$ cat src/rtl/uart_tx_mmio.sv
// ============================================================================
//  Module   : uart_tx_mmio
//  Purpose  : Memory-mapped 8N1 UART transmitter with a TX FIFO on the cpu
//             data port; TXDATA/STATUS/BAUDDIV register window.
//  Revision : 1.0  initial release
// ============================================================================
`default_nettype none

module uart_tx_mmio #(
    parameter logic [31:0] BASE_ADDR   = 32'h1000_0000,
    parameter int          FIFO_DEPTH  = 8,
    parameter logic [15:0] DEFAULT_DIV = 16'd433
) (
    input  logic        clk,
    input  logic        rst,
    input  logic [31:0] addr,
    input  logic [31:0] wdata,
    input  logic        wr,
    output logic [31:0] rdata,
    output logic        txd,
    output logic        irq
);

    localparam int AW = $clog2(FIFO_DEPTH);
    localparam int CW = AW + 1;

    typedef enum logic [1:0] {
        S_IDLE  = 2'd0,
        S_START = 2'd1,
        S_DATA  = 2'd2,
        S_STOP  = 2'd3
    } state_t;

    state_t        state_q;
    logic [7:0]    mem_q [FIFO_DEPTH];
    logic [AW-1:0] wptr_q, rptr_q;
    logic [CW-1:0] fcount_q;
    logic          ovf_q;
    logic [15:0]   baud_q;
    logic [15:0]   cnt_q;
    logic [2:0]    bcnt_q;
    logic [7:0]    shreg_q;
    logic          txd_q;
    logic [31:0]   rdata_q, rdata_d;

    logic       w_hit, w_wr_tx, w_wr_stat, w_wr_div;
    logic       w_full, w_empty, w_pop, w_push, w_ovf_set;
    logic [1:0] w_off;
    logic       w_unused;

    assign w_hit     = (addr[31:4] == BASE_ADDR[31:4]);
    assign w_off     = addr[3:2];
    assign w_wr_tx   = wr && w_hit && (w_off == 2'd0);
    assign w_wr_stat = wr && w_hit && (w_off == 2'd1);
    assign w_wr_div  = wr && w_hit && (w_off == 2'd2);
    assign w_unused  = ^{addr[1:0], wdata[31:16]};

    assign w_full    = (fcount_q == CW'(FIFO_DEPTH));
    assign w_empty   = (fcount_q == '0);
    // The FSM draws a byte when idle, or at the last clock of a stop bit so frames abut.
    assign w_pop     = !w_empty && ((state_q == S_IDLE) ||
                                    ((state_q == S_STOP) && (cnt_q == 16'd0)));
    assign w_push    = w_wr_tx && (!w_full || w_pop);
    assign w_ovf_set = w_wr_tx && w_full && !w_pop;

    always_ff @(posedge clk) begin
        if (w_push) begin
            mem_q[wptr_q] <= wdata[7:0];
        end
    end

    always_ff @(posedge clk) begin
        if (rst) begin
            wptr_q   <= '0;
            rptr_q   <= '0;
            fcount_q <= '0;
            ovf_q    <= 1'b0;
            baud_q   <= DEFAULT_DIV;
        end else begin
            if (w_push) begin
                wptr_q <= wptr_q + AW'(1);
            end
            if (w_pop) begin
                rptr_q <= rptr_q + AW'(1);
            end
            if (w_push && !w_pop) begin
                fcount_q <= fcount_q + CW'(1);
            end else if (!w_push && w_pop) begin
                fcount_q <= fcount_q - CW'(1);
            end
            ovf_q <= w_ovf_set || (ovf_q && !(w_wr_stat && wdata[3]));
            if (w_wr_div) begin
                baud_q <= wdata[15:0];
            end
        end
    end

    always_ff @(posedge clk) begin
        if (rst) begin
            state_q <= S_IDLE;
            txd_q   <= 1'b1;
            cnt_q   <= '0;
            bcnt_q  <= '0;
            shreg_q <= '0;
        end else begin
            case (state_q)
                S_IDLE: begin
                    txd_q <= 1'b1;
                    if (w_pop) begin
                        shreg_q <= mem_q[rptr_q];
                        cnt_q   <= baud_q;
                        txd_q   <= 1'b0;
                        state_q <= S_START;
                    end
                end
                S_START: begin
                    if (cnt_q == 16'd0) begin
                        cnt_q   <= baud_q;
                        bcnt_q  <= '0;
                        txd_q   <= shreg_q[0];
                        state_q <= S_DATA;
                    end else begin
                        cnt_q <= cnt_q - 16'd1;
                    end
                end
                S_DATA: begin
                    if (cnt_q == 16'd0) begin
                        cnt_q <= baud_q;
                        if (bcnt_q == 3'd7) begin
                            txd_q   <= 1'b1;
                            state_q <= S_STOP;
                        end else begin
                            bcnt_q  <= bcnt_q + 3'd1;
                            shreg_q <= {1'b0, shreg_q[7:1]};
                            txd_q   <= shreg_q[1];
                        end
                    end else begin
                        cnt_q <= cnt_q - 16'd1;
                    end
                end
                S_STOP: begin
                    if (cnt_q == 16'd0) begin
                        if (w_pop) begin
                            shreg_q <= mem_q[rptr_q];
                            cnt_q   <= baud_q;
                            txd_q   <= 1'b0;
                            state_q <= S_START;
                        end else begin
                            state_q <= S_IDLE;
                        end
                    end else begin
                        cnt_q <= cnt_q - 16'd1;
                    end
                end
                default: begin
                    txd_q   <= 1'b1;
                    state_q <= S_IDLE;
                end
            endcase
        end
    end

    always_comb begin
        rdata_d = 32'd0;
        if (w_hit) begin
            case (w_off)
                2'd1:    rdata_d = {16'd0, 8'(fcount_q), 4'd0, ovf_q, w_empty,
                                    w_full, (state_q != S_IDLE)};
                2'd2:    rdata_d = {16'd0, baud_q};
                default: rdata_d = 32'd0;
            endcase
        end
    end

    always_ff @(posedge clk) begin
        if (rst) begin
            rdata_q <= 32'd0;
        end else begin
            rdata_q <= rdata_d;
        end
    end

    assign rdata = rdata_q;
    assign txd   = txd_q;
    assign irq   = w_empty && (state_q == S_IDLE);

endmodule

`default_nettype wire
$ cat config.mk
export PLATFORM = asap7
export DESIGN_NAME = uart_tx_mmio
export DESIGN_NICKNAME = d
export VERILOG_FILES = /design/src/rtl/uart_tx_mmio.sv
export SDC_FILE = /design/constraint.sdc
export NUM_CORES = 1
export LEC_CHECK = 0
export BUFFER_PORTS_ARGS = -buffer_cell BUFx2_ASAP7_75t_R
export CORE_ASPECT_RATIO = 0.7
export CORE_UTILIZATION = 32
export CORNER = TC
export DETAILED_ROUTE_END_ITERATION = 8
export SLEW_MARGIN = 10
export SYNTH_ARGS = -nofsm -noshare
export SYNTH_HDL_FRONTEND = slang
export SYNTH_SLANG_ARGS = --single-unit
$ cat constraint.sdc
# times in ps, capacitances in fF
create_clock -name clk -period 345 [get_ports clk]
set_clock_uncertainty 5 [all_clocks]
set_input_delay 17.25 -clock clk [delete_from_list [all_inputs] [get_ports clk]]
set_output_delay 17.25 -clock clk [all_outputs]
set_load 5 [all_outputs]
== Word-level counts from Yosys, hierarchy flattened ==
Memories as Yosys holds them, arrays and structs flattened. A register that Yosys moved wholly into a read port is not among the register bits.
Index checks and enable logic that the tools add are counted.

* Reduce and logical (&&, ||, !) cells: 36
* Muxes and demuxes: 34
* Equal/unequal tests: 15
* Bitwise gates (word level): 1
* Add/subtract/negate cells: 6

{| class="wikitable"
|+ Operators with widths
! kind !! number
|-
| $mux 16 || 3
|-
| $pmux 16 s3 || 1
|-
| $mux 8 || 4
|-
| $pmux 16 s2 || 1
|-
| $eq 28x25->1 const B || 1
|-
| $pmux 8 s3 || 1
|-
| $logic_not 16->1 || 1
|-
| $sub 16x1->16 const B || 1
|-
| $mux 3 || 5
|-
| $logic_and 1x1->1 || 14
|-
| $ne 2x2->1 const B || 6
|-
| $reduce_and 4->1 || 3
|-
| $mux 2 || 5
|-
| $add 3x1->3 const B || 3
|-
| $mux 1 || 9
|-
| $mux 4 || 2
|-
| $pmux 2 s4 || 1
|-
| $eq 2x2->1 const B || 3
|-
| $pmux 3 s2 || 1
|-
| $reduce_bool 2->1 || 3
|-
| $logic_not 1->1 || 5
|-
| $reduce_and 5->1 || 1
|-
| $add 4x1->4 const B || 1
|-
| $eq 2x1->1 const B || 2
|-
| 11 further kinds || 15
|}

* Register bits after elaboration: 89
* Output and inout bits: 34
* Input port bits: 67
* Memories kept: 1
* RAM bits: 64

{| class="wikitable"
|+ Memories
! memory !! depth !! bits a word !! rd ports !! clocked after memory_dff !! wr ports !! RTL line !! source
|-
| mem_q || 8 || 8 || 1 || 1 || 1 || 35 || <nowiki>logic [7:0] mem_q [FIFO_DEPTH];</nowiki>
|}

== Longest topological paths before layout ==
Gate-level depths: netlist (run 1).

* Depth in word-level cells: 10
* Mapped depth: 12

== Least setup slack after synthesis (run 1) ==
No wires, ideal clock.

* Path type: flip-flop to flip-flop
* Start point: register cnt_q[10]
* End point: register fcount_q[2]
* Library setup time: 5.9 ps
* Period minus slack after synthesis: 397.3 ps
* Stages on the path, launching flop included: 13
* Setup slack: -52.3 ps
* Data required time: 334.1 ps
* Data arrival time: 386.5 ps
* Path through: DFFHQNx1 > BUFx2 > AND4x1 > AND2x2 > AO21x1 > BUFx2 > BUFx2 > NAND2x1 > AND4x1 > FAx1 > OAI21x1 > OA221x2 > AO21x1

* Longest elaborated chain between the ends: 9
* Elaborated cells on any way between the ends: 12

{| class="wikitable"
|+ RTL lines
! element !! RTL line !! source
|-
| start: declaration || 40 || <nowiki>logic [15:0] cnt_q;</nowiki>
|-
| start signal: assignment || 111 || <nowiki>cnt_q <= baud_q;</nowiki>
|-
| start signal: assignment || 118 || <nowiki>cnt_q <= baud_q;</nowiki>
|-
| start signal: assignment || 123 || <nowiki>cnt_q <= cnt_q - 16'd1;</nowiki>
|-
| $logic_not 16->1 (*) || 62 || <nowiki>((state_q == S_STOP) && (cnt_q == 16'd0)));</nowiki>
|-
| $logic_and 1x1->1 (*) || 62 ||
|-
| $logic_or 1x1->1 (*) || 61 || <nowiki>assign w_pop = !w_empty && ((state_q == S_IDLE) ||</nowiki>
|-
| $logic_and 1x1->1 (*) || 61 ||
|-
| $logic_or 1x1->1 || 63 || <nowiki>assign w_push = w_wr_tx && (!w_full || w_pop);</nowiki>
|-
| $logic_and 1x1->1 || 63 ||
|-
| $logic_not 1->1 || 88 || <nowiki>end else if (!w_push && w_pop) begin</nowiki>
|-
| $logic_and 1x1->1 || 88 ||
|-
| $reduce_bool 2->1 (no source line) || - ||
|-
| end signal: assignment || 87 || <nowiki>fcount_q <= fcount_q + CW'(1);</nowiki>
|-
| end signal: assignment || 89 || <nowiki>fcount_q <= fcount_q - CW'(1);</nowiki>
|-
| end: declaration || 37 || <nowiki>logic [CW-1:0] fcount_q;</nowiki>
|}

Every way passes the cells marked *; elsewhere a longest branch is shown, timed or not.
A chain may end at the register's enable or synchronous reset.

== Final worst setup path (run 1) ==
* Start point: register cnt_q[7]
* End point: register fcount_q[2]

The elaborated chain is that of the path after synthesis.

==> results of run 1 <==
==> sequential cells by signal (all words and copies together), names as in the netlist, named ones only <==
name and flops:
rdata 16, baud_q 16, state_q 2, wptr_q 3, rptr_q 3, cnt_q 16
fcount_q 4, bcnt_q 3, txd 1, shreg_q 8, mem_q 64, ovf_q 1
==> worst max-delay path by stage <==
| stage | from | to | slack (ps) | cells after the start |
|---|---|---|---|---|
| after floorplan | cnt_q[0]$_SDFF_PP0_ | fcount_q[2]$_SDFFE_PP0P_ | -20 | 11 |
| after global placement | cnt_q[13]$_SDFF_PP0_ | fcount_q[2]$_SDFFE_PP0P_ | 0.1 | 10 |
| after detailed placement | cnt_q[13]$_SDFF_PP0_ | fcount_q[2]$_SDFFE_PP0P_ | -4 | 10 |
| after CTS | cnt_q[7]$_SDFF_PP0_ | fcount_q[2]$_SDFFE_PP0P_ | 0.9 | 10 |
| after global routing | cnt_q[7]$_SDFF_PP0_ | fcount_q[2]$_SDFFE_PP0P_ | -5 | 9 |
| final | cnt_q[7]$_SDFF_PP0_ | fcount_q[2]$_SDFFE_PP0P_ | 2 | 9 |
==> critical path, stage by stage, from the launching register on <==
cell and delay (ps):
DFFHQNx1_ASAP7_75t_R 59, AND4x1_ASAP7_75t_R 38, AND2x2_ASAP7_75t_R 25, AO21x2_ASAP7_75t_R 27, AO21x1_ASAP7_75t_R 25, AND4x1_ASAP7_75t_R 36, FAx1_ASAP7_75t_R 32, BUFx3_ASAP7_75t_R 29
OA221x2_ASAP7_75t_R 35, AO21x1_ASAP7_75t_R 22
==> report_power, final <==
| group | switching [W] | internal (W) | total (W) |
|---|---|---|---|
| logic | 0.000467 | 0.000441 | 0.000908 |
| clock network | 0.000247 | 0.000460 | 0.000707 |
| registers | 0.0000282 | 0.000565 | 0.000594 |
| total | 0.000742 | 0.00147 | 0.00221 |
==> final cells by class <==
cell class                 count  area share (%)
tap                          110           2.582
sequential                   140           32.89
timing repair buffer         178           11.94
multi-input combinational    520           42.54
clock inverter                 9           1.127
tie                           16          0.5634
clock buffer                  23           5.752
inverter                      74           2.606
==> cell families (layout without fill, tap and decap cells) <==
logic type               count (synthesis)  in the layout
buffers and inverters                  152            284
adder cells (fa/ha/maj)                  1              1
XOR/XNOR                                10             10
other                                    1             16
AND/OR/NAND/NOR                        297            297
flip-flops                             140            140
AO/OA/AOI/OAI                          212            212
==> through the flow <==
stage | std cells | area (sq um) | power (W) | setup TNS (ps)
after floorplan | 828 | 105.3 | 0.001314 | -39.06
after global placement | 986 | 111.8 | 0.001496 | 0
after detailed placement | 986 | 111.8 | 0.001495 | -6.182
after CTS | 1069 | 124.1 | 0.002212 | 0
after global routing | 1070 | 124.2 | 0.002276 | -4.771
final | 1070 | 124.2 | 0.002209 | 0
==> cell usage after synthesis, types with 10 or more instances <==
library cell | instances | share of area, %
BUFx2_ASAP7_75t_R | 63 | 4.4
NAND2x1_ASAP7_75t_R | 139 | 12
AND2x2_ASAP7_75t_R | 23 | 1.9
AO21x1_ASAP7_75t_R | 33 | 2.8
AND3x1_ASAP7_75t_R | 25 | 2.1
NOR2x1_ASAP7_75t_R | 27 | 2.3
AOI21x1_ASAP7_75t_R | 11 | 1.2
OR2x2_ASAP7_75t_R | 16 | 1.3
OR4x1_ASAP7_75t_R | 12 | 1.2
OA211x2_ASAP7_75t_R | 56 | 6.3
DFFHQNx1_ASAP7_75t_R | 140 | 39
OR3x1_ASAP7_75t_R | 28 | 2.3
INVx1_ASAP7_75t_R | 74 | 3.1
OR5x1_ASAP7_75t_R | 11 | 1.2
OAI22x1_ASAP7_75t_R | 11 | 1.5
AND4x1_ASAP7_75t_R | 10 | 0.98
OA21x2_ASAP7_75t_R | 79 | 7.7
==> routing by layer <==
metal | global-route usage [%] | up-vias | routed length [um] | share of wire [%]
M6 | 0 | 0 | 0 | 0
M7 | 0 | - | 0 | 0
M2 | 18.32 | 4073 | 1069 | 48
M5 | 1.483 | 0 | 41 | 1.9
M4 | 2.179 | 54 | 188 | 8.5
M3 | 11.25 | 369 | 913 | 41
M1 | - | 2984 | - | -
==> timing repair <==
action,4_1_cts,5_1_grt
endpoints found under the setup margin,1,1
pin swaps,1,3
setup buffers,2,1
hold endpoints to repair,92,0
resized for setup,0,1
hold buffers,49,0
cloned,0,0
==> summary by stage, run 1 <==
Run status
The run finished with clean final reports.

Yosys
The most used flip-flop cell after synthesis is DFFHQNx1_ASAP7_75t_R. The synthesized netlist devotes 23.01% of its cell area to compound gates. After Yosys synthesis, XOR and XNOR cells account for under 10% of the synthesized area.

The number of instances in the synthesized netlist is roughly 800. Of the total synthesized cell area, the portion taken by full adders, half adders and majority gates is less than 1%. For this run, the number of Yosys warnings is 1.

After Yosys synthesis, and, or, nand and nor cells account for 25.88% of the synthesized area. The count of distinct cell types in the synthesized netlist is 33. After synthesis, the mean cell area works out to roughly 0.13 sq um.

The share of the yosys chip area belonging to registers is roughly 40%. The synthesized design contains 140 register bits. The async set or reset register ratio after synthesis is 0%.

The cell area after synthesis is 104.2 sq um. The combinational family with the most area after synthesis is simple AND/OR/NAND/NOR gates.

Critical path
STA classifies the critical path endpoint as a flop. Data on the critical path is required at its endpoint by between 400 and 500 ps. The worst reg2reg path endpoint is fcount_q[2]$_SDFFE_PP0P_. The signal arrival time at the worst endpoint is 407 ps. The critical setup path kind is flop to flop.

The depth of the worst register-to-register path is 9. The worst register-to-register path begins at cnt_q[7]$_SDFF_PP0_. In this run the register-to-register setup slack is around 2.1 ps. The critical path launch point type is a flop. In this run the worst path has a maximum fanout of 4.

Clock network
TritonCTS built the clock tree. The clock latency at the later pin of the worst-skew pair is 78 ps. The clock tree synthesis step divided the H-tree into 4 levels. Clock-pin slew was measured on the worst setup and hold paths at roughly 14 ps. No sink is reached through more buffers than the 2 on the longest clock path. The clock drives 140 sinks. In this run the clock root is driven by a BUFx8_ASAP7_75t_R.

Buffers inserted during clock tree synthesis total 17.

Layout
The multi-input combinational cells in the finished layout cover a total of between 50 and 60 sq um. The sequential cells in the finished layout cover a total of ~41 sq um. The top cell types in the final layout, fill and taps aside, are NAND2x1_ASAP7_75t_R, DFFHQNx1_ASAP7_75t_R, BUFx2_ASAP7_75t_R, OA21x2_ASAP7_75t_R, INVx1_ASAP7_75t_R. The count of inserted antenna diode cells is 0.

The final layout net count is between 1000 and 1500. The area growth from synthesis to layout is 19.16%. The fill cell instance count of the final layout is 1480. Cells fill 38.92% of the core in the end.

The fraction of layout instances using a drive strength above 1 is between 40% and 50%.

Hold path
The worst min-delay path category is primary input to flop. The worst-case hold path end point is ovf_q$_SDFF_PP0_. The worst hold path passes through 5 cells.

The hold path startpoint is addr[2].

Routing
The detailed-routing iteration count for the pre-antenna-repair pass is 4. Summed over all layers, the routed wires come to between 2000 and 2500 um. The number of routed nets with antenna violations is 0. After detailed routing, the average wire length per cell comes to 2.066 um.

Using the TritonRoute via totals, the vias-per-cell ratio works out to ~7. After the first detailed-routing iteration, the DRC count stood at 163. The detailed router placed around 7500 vias in this run. After detailed routing, the number of remaining DRC violations is 0.

Timing
For the pin with the worst max-slew slack, the measured transition is 117.3 ps. Setup repair after global routing could not meet its margin everywhere. The final count of negative-setup-slack endpoints is 0. The final critical path time including I/O delays and setup is 342.9 ps. The number of max-slew violations in the final report is 0.

The post-route fraction of the period consumed by the critical path is ~99%. The worst path setup slack after routing is between 2 and 2.5 ps. Hold timing on the final database bottoms out at a slack of 5.297 ps. Measured against its own limit, the worst slew margin works out to about 63%. The number of hold violations in the final report is 0. The upper clock frequency limit is ~2900 MHz.

Power
IR analysis of the VDD net gives a maximum drop of between 6000 and 7000 uV. In this run the power density over the cells is ~18000 nW/um^2. For this design the static power due to leakage is 127.6 nW.

Die
The die is ~17 um tall. In this run the horizontal extent of the chip is ~24 um. The die area is approximately 400 sq um. In this run the standard cell core region covers approximately 320 sq um.

101 I/O pins were placed. The initial utilization of the core area, before any placement, comes to 32.66%. The cell row count is between 50 and 60.

GRT
The total overflow left after global routing is 0. Entering global routing, the biggest net connects 65 pins. The number of global-route vias before repair is between 6000 and 7000.

The first-pass GRT wire length is around 3500 um. Global routing consumed, over all layers together, approximately 6.7% of the routing resources.

Place
The count of buffers from port buffering is 66. The congestion estimate from routability-driven global placement came to 0.5764. The pre-CTS setup slack is -3.683 ps.

The wire-length estimate of the detail-placed layout is around 1500 um.

Flow run
The number of violations of the max-capacitance limit is 0.
Power figures use the tool's default switching activity.
==> run 2: changes to the inputs <==
--- a/config.mk
+++ b/config.mk
@@ -5,8 +5,10 @@
 export SDC_FILE = /design/constraint.sdc
 export NUM_CORES = 1
 export LEC_CHECK = 0
+export ABC_AREA = 1
 export BUFFER_PORTS_ARGS = -buffer_cell BUFx2_ASAP7_75t_R
 export CORE_ASPECT_RATIO = 0.7
+export CORE_MARGIN = 1.5
 export CORE_UTILIZATION = 32
 export CORNER = TC
 export DETAILED_ROUTE_END_ITERATION = 8
==> run 2 against run 1 <==
Total power grew 3.0%. Non-clock buffer count is 20 higher. Largest power group unchanged. Sequential share of layout area fell by 1.8 points. Synthesized area increased by 2.9%. Register-to-register slack hardly changed. Critical path type unchanged. Sequential power rose by 2%. Routed wire length grew 2.2%. Highest routed layer unchanged. Via count increased by 3.1%. Critical path depth grew 2. Combinational power is 15% higher. First-iteration DRC count grew 12%.
==> summary by stage, run 2 <==
Layout
The fill cell instance count of the final layout was 1549 (+4.7%). The most common library cell in the layout ignoring fill and taps is INVx1_ASAP7_75t_R. The count of inserted antenna diode cells is 0 (unchanged). The final design instance area without fill is 131.4 sq um (+5.8%).

The combined area of the multi-input logic cells is 56.10 sq um (+6.2%). The final layout net count is 1136 (+12%). The number of flip-flops in the largest register is 64 (unchanged). The register area is 40.82 sq um (about the same). mem_q holds more flip-flops than any other register. The area growth from synthesis to layout is 22.49%. The fraction of layout instances using a drive strength above 1 was 32.44% (-10 points).

Leaving out fill and tap cells, the most frequent cells in the layout are INVx1_ASAP7_75t_R, DFFHQNx1_ASAP7_75t_R, NAND2x1_ASAP7_75t_R, BUFx2_ASAP7_75t_R, OAI21x1_ASAP7_75t_R.

Power
The static leakage came to 133.3 nW (+4.4%). The worst supply voltage drop on vdd was 6287 uV (-8.2%). The total power divided by cell area is 17310 nW/um^2 (-2.6%).

Yosys
The synthesized design spends more area on one cell type than any other, namely DFFHQNx1_ASAP7_75t_R. After synthesis, the cell types taking the most area are DFFHQNx1_ASAP7_75t_R, NAND2x1_ASAP7_75t_R, OAI21x1_ASAP7_75t_R, INVx1_ASAP7_75t_R, NOR2x1_ASAP7_75t_R. The count of warnings emitted by yosys is 1 (unchanged). The async set or reset register ratio after synthesis is 0% (unchanged). The share of the synthesized area in the top cell type came to 38.05% (-1.1 points).

The cell area after synthesis is 107.3 sq um (+2.9%). The count of distinct cell types in the synthesized netlist is 35 (+6.1%). The share of the yosys chip area belonging to registers was 38.05% (-1.1 points). The mean instance size in the synthesized netlist is 0.1208 sq um (-5.8%).

The primary flip-flop cell chosen by synthesis mapping is DFFHQNx1_ASAP7_75t_R. The number of instances in the synthesized netlist was 888 (+9.2%). The dominant cell by count in the synthesized netlist is INVx1_ASAP7_75t_R. The synthesized flop and latch total is 140 (unchanged). Counting instances in the post-synthesis netlist gives the leading cell types as INVx1_ASAP7_75t_R, NAND2x1_ASAP7_75t_R, DFFHQNx1_ASAP7_75t_R.

Critical path
The delay of the slowest cell on the worst path was 60 ps (about the same). The worst setup path is of the flop to flop kind. The category of the worst setup path capture point is a flop. The slowest stage of the critical path is the DFFHQNx1_ASAP7_75t_R cell. The required time at the worst-slack endpoint is 399 ps (-10 ps). The cell that appears most often on the critical path is AOI21x1_ASAP7_75t_R. The critical path goes through BUFx6f > NAND2x2 > NAND2x1 > AND2x2 > OA21x2 > NOR3x2 > FAx1 > XNOR2x2 > NOR2x1 > AOI21x1 > AOI21x1. The combined buffer and inverter count along the critical path came to 1 (unchanged).

Broken down by cell family, the worst path's largest delay share belongs to simple AND/OR/NAND/NOR gates. The depth of the worst register-to-register path is 11 (+2). The total number of cells along the worst setup path came to 11 (+2). The critical path launch point type is a flop.

In this run the critical register-to-register path is launched from state_q[1]$_SDFFE_PP0P_. The signal arrival time at the worst endpoint is 396 ps (-12 ps). The critical path startpoint is state_q[1]$_SDFFE_PP0P_. The largest fanout on the critical path is 4 (unchanged).

Hold path
The worst min-delay path category is primary input to flop. The number of instances on the worst hold path is 5 (unchanged). The hold path startpoint is wdata[10].

Clock network
The clock latency at the later pin of the worst-skew pair was 81 ps (+3 ps). The number of buffers created by CTS is 17 (unchanged). The number of clock sinks is 140 (unchanged). The root buffer selected by CTS is BUFx8_ASAP7_75t_R. The CTS H-tree depth is 4 (unchanged).

The clock input transition at the sequential cells of the worst setup and hold paths is 12 ps (-2 ps). TritonCTS built the clock tree. The number of buffers on the longest clock path is 2 (unchanged).

Routing
The number of routed nets with antenna violations is 0 (unchanged). The detailed-route vias per instance was 6.478 (-7.3%). The average routed wire per standard cell is 1.898 um (-8.2%). The count of vias placed by the detailed router is 7715 (+3.1%). The detailed-routing iteration count for the pre-antenna-repair pass came to 4 (unchanged). The total DRC errors in the routed layout is 0 (unchanged). The iteration-0 DRC count of the detailed router came to 182 (+12%).

The routed wire length is 2260 um (+2.2%).

Die
The horizontal extent of the die is 24.88 um (+5.6%). The core box area came to 330.7 sq um (+3.6%). The vertical die dimension is 18.32 um (+7.1%). The initial core utilization is 32.44% (-0.22 points). The number of ports placed on the die boundary is 101 (unchanged). The die area came to 455.9 sq um (+13%). The cell row count is 56 (+1.8%).

GRT
The number of global-route vias before repair is 6939 (+0.77%). The first-pass GRT wire length was 3545 um (+1.2%). The sum of overflow across all layers after global routing is 0 (unchanged). The pin count of the biggest net entering global routing is 33 (-49%). The global-route usage over all layers was 6.036% (-0.71 points).

Timing
The slew at the pin with the worst max-slew slack came to 134.8 ps (+17.48 ps). The final count of negative-setup-slack endpoints is 0 (unchanged). The post-route fraction of the period consumed by the critical path is 99.02% (-0.38 points). The final critical path time including I/O delays and setup is 341.6 ps (-1.314 ps). The number of max-slew violations in the final report is 0 (unchanged).

Setup repair after global routing could not meet its margin everywhere. The final hold slack is 2.769 ps (-2.527 ps). The number of hold violations in the final report came to 0 (unchanged). The worst slew margin relative to its limit is 57.87% (-5.5 points). The upper clock frequency limit is 2927 MHz (+0.38%).

Place
The count of buffers from port buffering is 66 (unchanged). The routability congestion estimate is 0.5526 (-4.1%). The placed wire-length estimate after detailed placement came to 1637 um (+6.9%). The instance area after placement came to 116.8 sq um (+4.4%).

Run status
The run finished with clean final reports.

Flow run
The number of violations of the max-capacitance limit is 0 (unchanged).
==> run 2: cells by family (layout without fill, tap and decap cells) <==
logic type	after synthesis	count (layout)	share of synthesized area (%)
adder cells (fa/ha/maj)	1	1	0.1903
buffers and inverters	198	374	10.55
other	1	16	0.04077
flip-flops	140	140	38.05
AO/OA/AOI/OAI	246	246	24.88
XOR/XNOR	3	3	0.4485
AND/OR/NAND/NOR	299	299	25.84
==> run 2: timing repair <==
item                                    4_1_cts  5_1_grt
setup buffers                                10       24
hold buffers                                 43        2
hold endpoints to repair                     89        2
pin swaps                                    13       23
gates resized for setup                       2       15
endpoints found under the setup margin       24       30
==> run 2: routing by layer <==
layer / wire, um / up-vias / track usage, %
M2: 1064 / 4135 / 16.03
M3: 964 / 341 / 10.08
M7: 0 / - / 0
M1: - / 3167 / -
M5: 57 / 0 / 1.434
M6: 0 / 0 / 0
M4: 172 / 72 / 2.265
==> run 2: area by class of cell <==
cell class / count / area share (%)
inverter: 146 / 4.893
timing repair buffer: 198 / 12.86
sequential: 140 / 31.07
tap: 112 / 2.485
multi-input combinational: 549 / 42.69
tie: 16 / 0.5326
clock buffer: 27 / 5.303
clock inverter: 3 / 0.1664
==> run 2: worst paths after layout <==
kind	endpoint	slack, ps
max	fcount_q[2]$_SDFFE_PP0P_	3
min	baud_q[10]$_SDFFE_PP0P_	3
max reg2reg	fcount_q[2]$_SDFFE_PP0P_	3
min reg2reg	mem_q[4][0]$_DFFE_PP_	47
==> run 2: per-stage QoR <==
| stage | power [W] | setup slack [ps] | util (%) | instances | TNS (ps) |
|---|---|---|---|---|---|
| final | 0.002275 | 3.382 | 39.74 | 1191 | 0 |
| after global routing | 0.002352 | -8.644 | 39.74 | 1191 | -83.34 |
| after CTS | 0.002245 | -1.587 | 38.75 | 1165 | -1.587 |
| after detailed placement | 0.001590 | -6.987 | 35.31 | 1082 | -70.01 |
| after global placement | 0.001587 | -1.942 | 35.31 | 1082 | -8.269 |
| after floorplan | 0.001399 | -31.84 | - | 903 | -302.0 |
==> run 2: power breakdown <==
| part | total, W | switching [W] | internal [W] | leakage [nW] |
|---|---|---|---|---|
| clock network | 0.000635 | 0.000214 | 0.000421 | 11.0 |
| registers | 0.000605 | 0.0000292 | 0.000576 | 30.6 |
| logic | 0.00104 | 0.000579 | 0.000456 | 91.6 |
==> run 2: worst register-to-register path, stage by stage, from the launching register on <==
cell	delay (ps)
DFFHQNx1_ASAP7_75t_R	60
BUFx6f_ASAP7_75t_R	24
NAND2x2_ASAP7_75t_R	14
NAND2x1_ASAP7_75t_R	24
AND2x2_ASAP7_75t_R	25
OA21x2_ASAP7_75t_R	32
NOR3x2_ASAP7_75t_R	26
FAx1_ASAP7_75t_R	30
XNOR2x2_ASAP7_75t_R	43
NOR2x1_ASAP7_75t_R	14
AOI21x1_ASAP7_75t_R	12
AOI21x1_ASAP7_75t_R	12
